## src/rtl/capture_reg_arbiter.sv

```systemverilog
// Round-robin arbiter that shares one capture register among NUM_REQ requesters.
// The owner's data word is captured on every edge while its request is held.
// A hold limit forces a handover when others are waiting. Every change of owner
// passes through a one-cycle dead gap.
module capture_reg_arbiter #(
  parameter int unsigned NUM_REQ  = 4,
  parameter int unsigned DATA_W   = 8,
  parameter int unsigned MAX_HOLD = 4
) (
  input  logic                                         clk,
  input  logic                                         rst,
  input  logic [NUM_REQ-1:0]                           req,
  input  logic [NUM_REQ*DATA_W-1:0]                    d,
  output logic [NUM_REQ-1:0]                           gnt,
  output logic [((NUM_REQ > 1) ? $clog2(NUM_REQ) : 1)-1:0] owner,
  output logic [DATA_W-1:0]                            q,
  output logic                                         q_valid,
  output logic                                         busy,
  output logic [15:0]                                  cap_cnt
);

  localparam int unsigned IdxW  = (NUM_REQ > 1) ? $clog2(NUM_REQ) : 1;
  localparam int unsigned HoldW = $clog2(MAX_HOLD + 1);
  localparam logic [HoldW-1:0] HoldMax  = HoldW'(MAX_HOLD);
  localparam logic [HoldW-1:0] HoldLast = HoldW'(MAX_HOLD - 1);
  localparam logic [IdxW-1:0]  LastIdx  = IdxW'(NUM_REQ - 1);

  typedef enum logic [1:0] {StIdle, StOwn, StGap} state_e;

  state_e            state_q;
  logic [IdxW-1:0]   rr_ptr_q;
  logic [HoldW-1:0]  hold_cnt_q;

  logic              win_found;
  logic [IdxW-1:0]   win_idx;
  logic [IdxW-1:0]   cand;
  logic [NUM_REQ-1:0] win_mask;
  logic [NUM_REQ-1:0] own_mask;
  logic              other_req;
  logic [IdxW-1:0]   next_ptr;
  logic [DATA_W-1:0] own_data;

  // Pick the first active request starting at rr_ptr and wrapping around.
  always_comb begin
    win_found = 1'b0;
    win_idx   = '0;
    cand      = '0;
    for (int k = 0; k < int'(NUM_REQ); k++) begin
      cand = IdxW'((int'(rr_ptr_q) + k) % int'(NUM_REQ));
      if (!win_found && req[cand]) begin
        win_found = 1'b1;
        win_idx   = cand;
      end
    end
  end

  assign win_mask  = NUM_REQ'(1) << win_idx;
  assign own_mask  = NUM_REQ'(1) << owner;
  assign other_req = |(req & ~own_mask);
  assign next_ptr  = (owner == LastIdx) ? '0 : owner + 1'b1;
  assign own_data  = d[int'(owner)*int'(DATA_W) +: DATA_W];
  assign busy      = (state_q == StOwn);

  // Arbitration / ownership FSM with all outputs registered.
  always_ff @(posedge clk or posedge rst) begin
    if (rst) begin
      state_q    <= StIdle;
      gnt        <= '0;
      owner      <= '0;
      q          <= '0;
      q_valid    <= 1'b0;
      cap_cnt    <= '0;
      rr_ptr_q   <= '0;
      hold_cnt_q <= '0;
    end else begin
      unique case (state_q)
        StIdle: begin
          q_valid <= 1'b0;
          if (win_found) begin
            gnt        <= win_mask;
            owner      <= win_idx;
            hold_cnt_q <= '0;
            state_q    <= StOwn;
          end
        end
        StOwn: begin
          if (req[owner]) begin
            q       <= own_data;
            q_valid <= 1'b1;
            cap_cnt <= cap_cnt + 16'd1;
            if (hold_cnt_q != HoldMax) hold_cnt_q <= hold_cnt_q + 1'b1;
            // >= so an owner already past the limit (held alone) still yields
            // once someone else starts waiting.
            if (hold_cnt_q >= HoldLast && other_req) begin
              gnt      <= '0;
              rr_ptr_q <= next_ptr;
              state_q  <= StGap;
            end
          end else begin
            q_valid  <= 1'b0;
            gnt      <= '0;
            rr_ptr_q <= next_ptr;
            state_q  <= StGap;
          end
        end
        StGap: begin
          q_valid <= 1'b0;
          state_q <= StIdle;
        end
        default: begin
          q_valid <= 1'b0;
          gnt     <= '0;
          state_q <= StIdle;
        end
      endcase
    end
  end

endmodule

```

## config.mk

```make
export PLATFORM = asap7
export DESIGN_NAME = capture_reg_arbiter
export DESIGN_NICKNAME = d
export VERILOG_FILES = /design/src/rtl/capture_reg_arbiter.sv
export SDC_FILE = /design/constraint.sdc
export NUM_CORES = 1
export LEC_CHECK = 0
export BUFFER_PORTS_ARGS = -buffer_cell BUFx2_ASAP7_75t_R
export CORE_AREA = 1.2 1.2 9.7 10.7
export CORNER = WC
export CTS_BUF_LIST = BUFx16f_ASAP7_75t_R
export CTS_CLUSTER_SIZE = 14
export DETAILED_ROUTE_END_ITERATION = 7
export DIE_AREA = 0 0 10.9 11.9
export HOLD_SLACK_MARGIN = 10.0
export PLACE_DENSITY = 0.76
export SETUP_SLACK_MARGIN = 15.0
export SLEW_MARGIN = 20
export SYNTH_ARGS = -nofsm -noshare
export SYNTH_HDL_FRONTEND = slang
export SYNTH_SLANG_ARGS = --single-unit
export TNS_END_PERCENT = 5
```

## constraint.sdc

```tcl
# times in ps, capacitances in fF
create_clock -name clk -period 420 [get_ports clk]
set_input_delay 42 -clock clk [delete_from_list [all_inputs] [get_ports clk]]
set_output_delay 42 -clock clk [all_outputs]
set_load 5 [all_outputs]
```

-- Yosys cells after proc, flatten, opt, wreduce, memory -nomap -nowiden
Cells that the tools add are included.
- register bits after elaboration: 38
- input bits: 38
- output and inout bits: 32
- word-level logic and storage cells: 86
- add/sub/neg operators: 6
- order comparisons: 6
- eq/ne operators: 9
- shifts and indexed selects: 3
- mux-type cells: 35
- bitwise gates (word level): 3
- reductions and logical operators: 16
- operator list (kind ; count):
    32-bit by 6-bit indexed part select with 8-bit output ; 1
    2-bit two-way mux ; 10
    16-bit by 1-bit adder with 16-bit output, second input constant ; 1
    2-bit by 3-bit less-than comparator with 1-bit output, second input constant ; 5
    4-bit two-way mux ; 3
    4-bit one-hot mux with 3 select lines ; 1
    1-bit two-way mux ; 11
    1-bit binary-select mux with 2-bit select ; 5
    3-bit two-way mux ; 3
    2-bit AND reduction ; 4
    1-bit by 2-bit << shifter with 4-bit output, first input constant ; 2
    2-bit by 1-bit inequality test with 1-bit output, second input constant ; 3
    3-bit one-hot mux with 2 select lines ; 1
    2-bit by 1-bit adder with 2-bit output, second input constant ; 2
    2-bit adder, second input constant ; 2
    4-bit bitwise AND ; 1
    2-bit equality test, second input constant ; 2
    1-bit logical AND ; 4
    4-bit NOT ; 1
    2-bit one-hot mux with 2 select lines ; 1
    4-bit AND reduction ; 1
    4-bit OR reduction ; 1
    3-bit by 1-bit adder with 3-bit output, second input constant ; 1
    3-bit by 2-bit >= comparator with 1-bit output, second input constant ; 1
    9 further kinds ; 11

-- Logic depth before layout (Yosys ltp)
Gate-level depths: netlist of the first run.
- word-level depth: 15
- depth in mapped cells: 8
- depth with buffers taken out: 6

-- Worst setup path after synthesis of the first run
Ideal clock, no wire load.
- path type: register to register
- start: register cap_cnt[3]
- end: register cap_cnt[13]
- library setup time: 34.8 ps
- arrival: 396.5 ps
- required time: 385.2 ps
- setup slack: -11.3 ps
- stages on the path, launching flop included: 5
- path buffers: 0
- period minus slack after synthesis: 431.3 ps
- cell sequence: DFFASRHQNx1 OR5x1 OR4x1 OR5x1 XNOR2x2
- word-level cells in the longest chain between the ends: 1
- ends and longest elaborated chain (element ; RTL line ; source):
    start: declaration ; 19 ; output logic [15:0] cap_cnt
    start signal: assignment ; 90 ; cap_cnt <= cap_cnt + 16'd1;
    16-bit by 1-bit adder with 16-bit output ; 90 ;
Every way passes these cells.
A chain may end at the register's enable or synchronous reset.

-- Worst setup path after layout of the first run
- start: register owner[0] in the netlist's numbering
- end: register cap_cnt[13]
- word-level cells in the longest chain between the ends: 3
- ends and longest elaborated chain (element ; RTL line ; source):
    start: declaration ; 15 ; output logic [((NUM_REQ > 1) ? $clog2(NUM_REQ) : 1)-1:0] owner,
    start signal: assignment ; 81 ; owner <= win_idx;
    1-bit binary-select mux with 2-bit select ; 87 ; if (req[owner]) begin
    1-bit two-way mux (implied by the code) ; 87 ;
    2-bit AND reduction (no source line) ; n/a ;
Every way passes these cells. The select of a mux whose other input is x is not followed.

==> impl_metrics.toml, run 1 <==
[power_and_ir_drop]
pwr-share-seq = 0.264
clock_power_share = 0.170
comb_power_share = 0.566
swShare = 0.406
power.density_nw_per_um2 = 13000
p_int_w = 0.000354
irDropWorstVdd_mv = 3.39
p_leak_nw = 480
p_switching_w = 0.000242

[yosys]
synthTopCellsByArea = "DFFASRHQNx1, AO21x1, AND2x2"
ys_ff_latch = 38
seq_area_frac_synth = 0.419
ys.flop_type = "DFFASRHQNx1"
synth.most_common_cell = "INVx1"
ys_warn_count = 1
synth_cell_type_count = 33
netlist_area_um2 = 34.4
yosys.area.top_type = "DFFASRHQNx1"
synth_common_cells = "INVx1, DFFASRHQNx1, AO21x1"
synth_top_cell_area_share = 0.419
synth.avg_cell_area_um2 = 0.134
synthCells = 256
async_flop_share = 1.00

[route]
vias = 2723
drc = 0
drtAntennaViolNets = 0
first_iter_violations = 63
wl_um = 738
drt_pass1_iterations = 3
viasPerCell = 6.02
wire_per_inst_um = 1.63

[critical_path]
worst_setup_path_end_kind = "flop"
critical_path_arrival_ps = 457
crit_fanout = 7
cp.required_ps = 443
critPathLaunchType = "flop"
crit_type = "flop to flop"

[cts]
path_clk_slew_ps = 15
insertion_delay_ps = 55
cts_tree = "done"
cts_root_buf = "BUFx16f"
cts_buffer_depth = 2
cts.sinks = 38
cts_buffers = 5
h-tree-depth = 2

[timing]
tightestPinTransition_ps = 95.1
fmax_ghz = 2.31
layout_min_cycle_time_ps = 433
relSlewSlack = 0.703
post-route-period-util = 1.03
worst_slack_ps = -13.1
timing.final.setup_violations = 9
skew_ps = 2.97
rsz0062_at_grt = "yes"
slew_violations = 0
finalHoldViolCount = 0
holdWs_ps = 32.8

[floorplanning]
dieHeight_um = 11.9
die_area_um2 = 130
rows = 34
dieWidth_um = 10.9
coreArea_um2 = 77.3
ios = 70
start_util = 0.445

[finish]
fin_cells = 452
fin_nets = 421
drive_gt1_frac = 0.458
area_growth_syn_to_layout_pct = 33.7
nFillCells = 440
diodes = 0

[placement]
io_buffers = 69
dp.cells = 442
hpwl_um = 600
gp_congestion = 0.515

[global_route]
grt.overflow.total = 0
grt_max_degree = 18
grt_pass1_vias = 2678
grt_first_pass_wirelength_um = 1200
grt_usage = 0.0714

[outcome]
violations = "negative setup slack"
outcome = "finished with violations"

[hold_path]
hold_path_class = "primary input to asynchronous set/reset pin"

[job]
drv_cap = 0
## layout by cell type, fill, tap and decap left out, types with 2 or more instances in the layout
master       netlist  final
NOR2x1             5      5
OR5x1              6      6
AO21x1            33     33
DFFASRHQNx1       38     38
OR3x1             10     10
OAI21x1            6      6
NAND2x1            7      6
XNOR2x2            7      7
OR4x1              9      8
BUFx3              2      3
AND2x2            26     26
AO32x1             2      2
XNOR2x1            5      5
OAI22x1            2      2
BUFx16f            0      5
OA21x2             3      3
TIEHIx1            1     38
OA211x2           17     17
AND4x1             3      3
BUFx2              6     89
AOI221x1           2      2
INVx2              1      4
OR2x2             10     10
AND3x1             2      2
INVx4              0      2
INVx1             41     40
BUFx6f             3      2
## path summary, 6_finish.rpt
path	from	end	slack [ps]	cells past startpoint
worst max-delay path	owner[0]$_DFFE_PP0P_	cap_cnt[13]$_DFFE_PP0P_	-13	5
min in group clk	d[10]	q[2]$_DFFE_PP0P_	90	4
max in group asynchronous	rst	q_valid$_DFF_PP0_	260	5
worst max register to register	owner[0]$_DFFE_PP0P_	cap_cnt[13]$_DFFE_PP0P_	-13	5
worst min register to register	q[2]$_DFFE_PP0P_	q[2]$_DFFE_PP0P_	102	2
worst min-delay path	rst	gnt[1]$_DFFE_PP0P_	33	3
## repair_timing
item	4_1_cts	5_1_grt
pin swaps	7	9
setup buffers	1	0
hold buffers	1	0
cloned	0	0
resized for setup	7	1
hold endpoints to repair	10	0
endpoints found under the setup margin	27	33
## sequential cells by signal, summed over array words and instances (netlist names)
name / flops
cap_cnt: 16
q: 8
gnt: 4
hold_cnt_q: 3
owner: 2
rr_ptr_q: 2
state_q: 2
q_valid: 1
## metal layers
metal	global-route usage	routed length, um	vias up
M7	0	0	-
M5	0.0252	30	0
M3	0.150	356	166
M1	-	-	1073
M4	0.0362	93	26
M6	0	0	0
M2	0.137	257	1458
## area by class of cell
type                       count  area (um^2)  share of cell area
clock inverter                 3        0.204             0.00444
sequential                    38         14.4               0.313
timing repair buffer          96         7.36               0.160
multi-input combinational    161         16.8               0.366
tap                           68         1.98              0.0431
inverter                      43         1.95              0.0425
clock buffer                   5         1.60              0.0349
tie                           38         1.66              0.0361
## logic make-up (layout without fill, tap and decap cells)
kind of cell              count (synthesis)  count (layout)  synth area share
AOI/OAI and AO/OA                        69              69             0.213
xor gates and xnor gates                 13              13            0.0627
buffers and inverters                    56             147            0.0932
DFF                                      38              38             0.419
other                                     1              38           0.00127
and+or+nand+nor                          79              79             0.211
## power by group through the flow
stage	Clock (W)	Sequential, W	Combinational [W]
2_1_floorplan	0	0.000159	0.000261
3_3_place_gp	0	0.000157	0.000329
3_5_place_dp	0	0.000158	0.000333
4_1_cts	0.000102	0.000157	0.000338
5_1_grt	0.000106	0.000160	0.000354
6_report	0.000101	0.000157	0.000337
## through the flow
stage	setup slack, ps	setup TNS (ps)	util	instance area (um^2)	total power (W)
finish	-13.1	-82.2	0.595	46.0	0.000596
floorplan	-11.3	-43.3	-	36.0	0.000419
global route	-22.3	-253	0.595	46.0	0.000620
detailed placement	-19.6	-129	0.567	43.8	0.000491
CTS	-12.0	-70.6	0.594	45.9	0.000597
global placement	-11.3	-55.4	0.562	43.5	0.000487
## worst max-delay path, stage by stage, from the launching register on
cell	delay [ps]
DFFASRHQNx1	107
NAND2x1	21
OA211x2	58
OR4x2	89
OR5x1	78
XNOR2x2	46
(Power assumes the default switching activity.)
==> run 2: changes to the inputs <==
==> constraint.sdc (replaced) <==
# times in ps, capacitances in fF
create_clock -name clk -period 420 [get_ports clk]
set_input_delay 42 -clock clk [delete_from_list [all_inputs] [get_ports clk]]
set_output_delay 42 -clock clk [all_outputs]
set_load 0.5 [all_outputs]
==> run 2 against run 1 <==
  * Global-route usage is essentially flat
  * First-iteration DRC count shrank 4.8%
  * The run still ends with negative setup slack unresolved
  * Register-to-register slack worse by 2 ps
  * Sequential power barely moved
  * Critical path depth unchanged
  * Via count rose by 0.92%
  * Setup slack lost 1.6 ps
  * Sequential share of layout area about the same
  * Highest routed layer unchanged
  * Total power down 8.9%
==> impl_metrics.toml, run 2 (synthesis gave the netlist of run 1 again) <==
[finish]
finalInstanceArea_um2 = 46.0
mostFrequentLayoutCells = "BUFx2, INVx1, DFFASRHQNx1, TIEHIx1, AO21x1"
diodes = 0
drive_gt1_frac = 0.458
layout.cells.most_common = "BUFx2"
postLayoutCoreUtil = 0.594
reg_top3 = "cap_cnt x16, q x8, gnt x4"
fin_nets = 421
fin_cells = 452
largest_reg_flops = 16
area_growth_syn_to_layout_pct = 33.6
regMostFlops = "cap_cnt"

[floorplanning]
coreArea_um2 = 77.3
dieHeight_um = 11.9
rows = 34
dieWidth_um = 10.9
die_area_um2 = 130
start_util = 0.445
ios = 70

[critical_path]
worst_setup_path_end_kind = "flop"
cp.required_ps = 443
crit_type = "flop to flop"
critical_path_arrival_ps = 458
critPathLaunchType = "flop"
crit_fanout = 7

[timing]
tightestPinTransition_ps = 96.4
timing.final.setup_violations = 9
fmax_ghz = 2.30
relSlewSlack = 0.699
layout_min_cycle_time_ps = 435
slew_violations = 0
rsz0062_at_grt = "yes"
skew_ps = 3.07
finalHoldViolCount = 0
worst_slack_ps = -14.7
post-route-period-util = 1.04

[global_route]
grt_pass1_vias = 2665
grt_first_pass_wirelength_um = 1200
grt_max_degree = 18
grt.overflow.total = 0
grt_usage = 0.0711

[route]
wl_um = 739
highest_layer = "M5"
vias = 2748
wl_m4_um = 93
drt_pass1_iterations = 4
route.m3.wl_um = 355
viasPerCell = 6.08
drtAntennaViolNets = 0
first_iter_violations = 60
wire_per_inst_um = 1.63
wl_m2_um = 259
drc = 0

[cts]
cts_buffers = 5
cts_buffer_depth = 2
path_clk_slew_ps = 15
cts_tree = "done"
cts.sinks = 38
insertion_delay_ps = 56
h-tree-depth = 2
cts_root_buf = "BUFx16f"

[outcome]
violations = "negative setup slack"
outcome = "finished with violations"

[power_and_ir_drop]
p_switching_w = 0.000190
comb_power_share = 0.523
p_int_w = 0.000352
p_leak_nw = 480
clock_power_share = 0.187
pwr-share-seq = 0.290
power.density_nw_per_um2 = 11800
irDropWorstVdd_mv = 3.28
swShare = 0.350

[placement]
dp.cells = 442
place_ws_ps = -19.6
io_buffers = 69
hpwl_um = 600
gp_congestion = 0.515
place_area_um2 = 43.8

[hold_path]
hold_path_class = "primary input to asynchronous set/reset pin"

[job]
drv_cap = 0
## run 2: cell types whose count changed in the layout (fill, tap and decap cells not counted)
| cell | change |
|---|---|
| BUFx3 | +1 |
| BUFx4f | -1 |
## run 2: metrics by stage
stage	hold WS, ps	power, W	TNS, ps
after floorplan	88.8	0.000367	-40.8
after global placement	102	0.000434	-55.4
after detailed placement	67.2	0.000438	-129
after CTS	31.5	0.000544	-70.6
after global routing	33.4	0.000566	-254
final	32.4	0.000543	-92.2
## run 2: what timing repair did
item | in CTS | in global routing
setup buffers | 1 | 0
cloned | 0 | 0
setup endpoints to repair | 27 | 32
pin swaps | 7 | 12
hold buffers | 1 | 0
hold endpoints to repair | 10 | 0
resized for setup | 6 | 1
## run 2: layout make-up
type	instances	area, um^2
repair buffers	96	7.33
well taps	68	1.98
inverters	43	1.95
fillers	440	31.4
clock inverters	3	0.204
multi-input cells	161	16.8
clock buffers	5	1.60
tie cells	38	1.66
flip-flops and latches	38	14.4
## run 2: worst max-delay path, cell delays in order, from the launching register on
cell         delay (ps)
DFFASRHQNx1         107
NAND2x1              21
OA211x2              58
OR4x2                90
OR5x1                79
XNOR2x2              46
## run 2: power groups by stage
stage | Clock (W) | Sequential (W) | Combinational [W]
2_1_floorplan | 0 | 0.000159 | 0.000208
3_3_place_gp | 0 | 0.000157 | 0.000276
3_5_place_dp | 0 | 0.000158 | 0.000280
4_1_cts | 0.000102 | 0.000157 | 0.000284
5_1_grt | 0.000106 | 0.000160 | 0.000301
6_report | 0.000101 | 0.000157 | 0.000284
## run 2: path summary, 6_finish.rpt
path                                 startpoint                      end  slack (ps)  cells past startpoint
setup / recovery           owner[0]$_DFFE_PP0P_  cap_cnt[13]$_DFFE_PP0P_         -15                      5
hold / removal                              rst       gnt[1]$_DFFE_PP0P_          32                      3
setup reg to reg           owner[0]$_DFFE_PP0P_  cap_cnt[13]$_DFFE_PP0P_         -15                      5
hold reg to reg                q[2]$_DFFE_PP0P_         q[2]$_DFFE_PP0P_         102                      2
max in group asynchronous                   rst        q_valid$_DFF_PP0_         260                      5
min in group clk                          d[12]         q[4]$_DFFE_PP0P_          89                      4
## run 2: metal layers
layer	vias to the layer above	global-route usage
M1	1073	-
M2	1480	0.137
M3	169	0.148
M4	26	0.0362
M5	0	0.0252
M6	0	0
M7	-	0
==> run 3: changes to the inputs <==
BUFFER_PORTS_ARGS = default   (was -buffer_cell BUFx2_ASAP7_75t_R)
DONT_BUFFER_PORTS = 1   (was default)
PLACE_DENSITY = 0.67   (was 0.76)
==> run 3 against run 2 <==
  * The flow still finishes with violations (negative setup slack)
  * Critical path depth rose by 1
  * Combinational power fell by 12%
  * Design area fell by 12%
  * Largest cell class unchanged
  * Cell count fell by 16%
  * Critical path type unchanged
  * Non-clock buffer count fell by 72
==> impl_metrics.toml, run 3 (synthesis gave the netlist of run 1 again) <==
[floorplanning]
ios = 70
coreArea_um2 = 77.3
start_util = 0.445
rows = 34
dieHeight_um = 11.9
dieWidth_um = 10.9
die_area_um2 = 130

[power_and_ir_drop]
clock_power_share = 0.193
irDropWorstVdd_mv = 3.27
power.density_nw_per_um2 = 12500
p_leak_nw = 394
p_switching_w = 0.000177
comb_power_share = 0.495
swShare = 0.352
pwr-share-seq = 0.311
p_int_w = 0.000325

[critical_path]
cp_top_family = "compound AO/OA/AOI/OAI gates"
crit_type = "flop to flop"
crit_path_max_incr_delay_ps = 112
path_buf_inv = 1
cpMaxStageDelayCell = "DFFASRHQNx1"
crit_chain = "BUFx5 -> OR5x1 -> AND4x1 -> OA211x2 -> OA21x2 -> AOI21x1"
r2r_slack_ps = -15
worst_setup_path_end_kind = "flop"
crit_fanout = 20
r2r-end = "rr_ptr_q[0]$_DFFE_PP0P_"
critPathLaunchType = "flop"
rr_startpoint = "owner[0]$_DFFE_PP0P_"
cp.required_ps = 442
critical_path_arrival_ps = 457
r2r_cells = 6

[global_route]
grt_pass1_vias = 2377
grt_max_degree = 28
grt.overflow.total = 0
grt_first_pass_wirelength_um = 1130
grt_usage = 0.0671

[route]
drtAntennaViolNets = 0
vias = 2466
drt_pass1_iterations = 3
viasPerCell = 6.51
wire_per_inst_um = 1.85
drc = 0
first_iter_violations = 55
wl_um = 703

[timing]
tightestPinTransition_ps = 180
relSlewSlack = 0.437
tns_ps = -176
worst_slack_ps = -15.4
layout_min_cycle_time_ps = 435
post-route-period-util = 1.04
slew_violations = 0
timing.final.setup_violations = 22
skew_ps = 3.11
fmax_ghz = 2.30
finalHoldViolCount = 0
rsz0062_at_grt = "yes"

[finish]
fin_nets = 349
diodes = 0
regMostFlops = "cap_cnt"
drive_gt1_frac = 0.325
layout.cells.most_common = "INVx1"
largest_reg_flops = 16
area_growth_syn_to_layout_pct = 17.3
mostFrequentLayoutCells = "INVx1, DFFASRHQNx1, TIEHIx1"
postLayoutCoreUtil = 0.522
reg_top3 = "cap_cnt x16, q x8, gnt x4"

[placement]
place_ws_ps = -45.8
io_buffers = 0
gp_congestion = 0.527
hpwl_um = 568

[hold_path]
hold_path_class = "primary input to asynchronous set/reset pin"

[cts]
insertion_delay_ps = 55
cts_root_buf = "BUFx16f"
cts_tree = "done"
cts_buffers = 5
h-tree-depth = 2
cts.sinks = 38
cts_buffer_depth = 2
path_clk_slew_ps = 14

[outcome]
outcome = "finished with violations"
violations = "negative setup slack"

[job]
drv_cap = 0
==> run 3: worst max path at each step <==
| stage | cells past startpoint | slack, ps | startpoint | to |
|---|---|---|---|---|
| after floorplan | 4 | -11 | cap_cnt[3]$_DFFE_PP0P_ | cap_cnt[13]$_DFFE_PP0P_ |
| after global placement | 6 | -40 | owner[0]$_DFFE_PP0P_ | rr_ptr_q[0]$_DFFE_PP0P_ |
| after detailed placement | 6 | -46 | owner[0]$_DFFE_PP0P_ | rr_ptr_q[0]$_DFFE_PP0P_ |
| after CTS | 6 | -17 | owner[0]$_DFFE_PP0P_ | cap_cnt[9]$_DFFE_PP0P_ |
| after global routing | 6 | -29 | owner[0]$_DFFE_PP0P_ | cap_cnt[9]$_DFFE_PP0P_ |
| final | 6 | -15 | owner[0]$_DFFE_PP0P_ | rr_ptr_q[0]$_DFFE_PP0P_ |
==> run 3: area by class of cell <==
cell class / count / area [um^2]
repair buffers: 24 / 1.90
tie cells: 38 / 1.66
multi-input cells: 161 / 16.8
inverters: 43 / 1.95
clock buffers: 5 / 1.60
clock inverters: 2 / 0.117
fillers: 421 / 37.0
well taps: 68 / 1.98
flip-flops and latches: 38 / 14.4
==> run 3: through the flow <==
stage / total power, W / instances / hold WS, ps / cell area (um^2)
after floorplan: 0.000367 / 293 / 88.8 / 36.0
after global placement: 0.000402 / 368 / 68.3 / 38.3
after detailed placement: 0.000405 / 368 / 68.4 / 38.3
after CTS: 0.000506 / 379 / 35.0 / 40.4
after global routing: 0.000524 / 379 / 36.5 / 40.4
final: 0.000503 / 379 / 34.8 / 40.4
==> run 3: per-layer routing <==
metal	vias to the layer above	GRT usage	routed length (um)
M1	928	-	-
M5	0	0.0219	49
M3	170	0.140	338
M2	1321	0.137	238
M7	-	0	0
M6	0	0	0
M4	47	0.0264	77
==> run 3: repair_timing <==
item                       in CTS  in global routing
setup buffers                   3                  0
hold buffers                    1                  0
setup endpoints to repair      27                 32
pin swaps                       8                  1
resized for setup               4                  0
hold endpoints to repair       20                  0
==> run 3: power groups by stage <==
stage,combinational [W],sequential (W),clock (W)
2_1_floorplan,0.000208,0.000159,0
3_3_place_gp,0.000245,0.000157,0
3_5_place_dp,0.000248,0.000157,0
4_1_cts,0.000251,0.000157,0.0000976
5_1_grt,0.000265,0.000159,0.000100
6_report,0.000249,0.000157,0.0000971
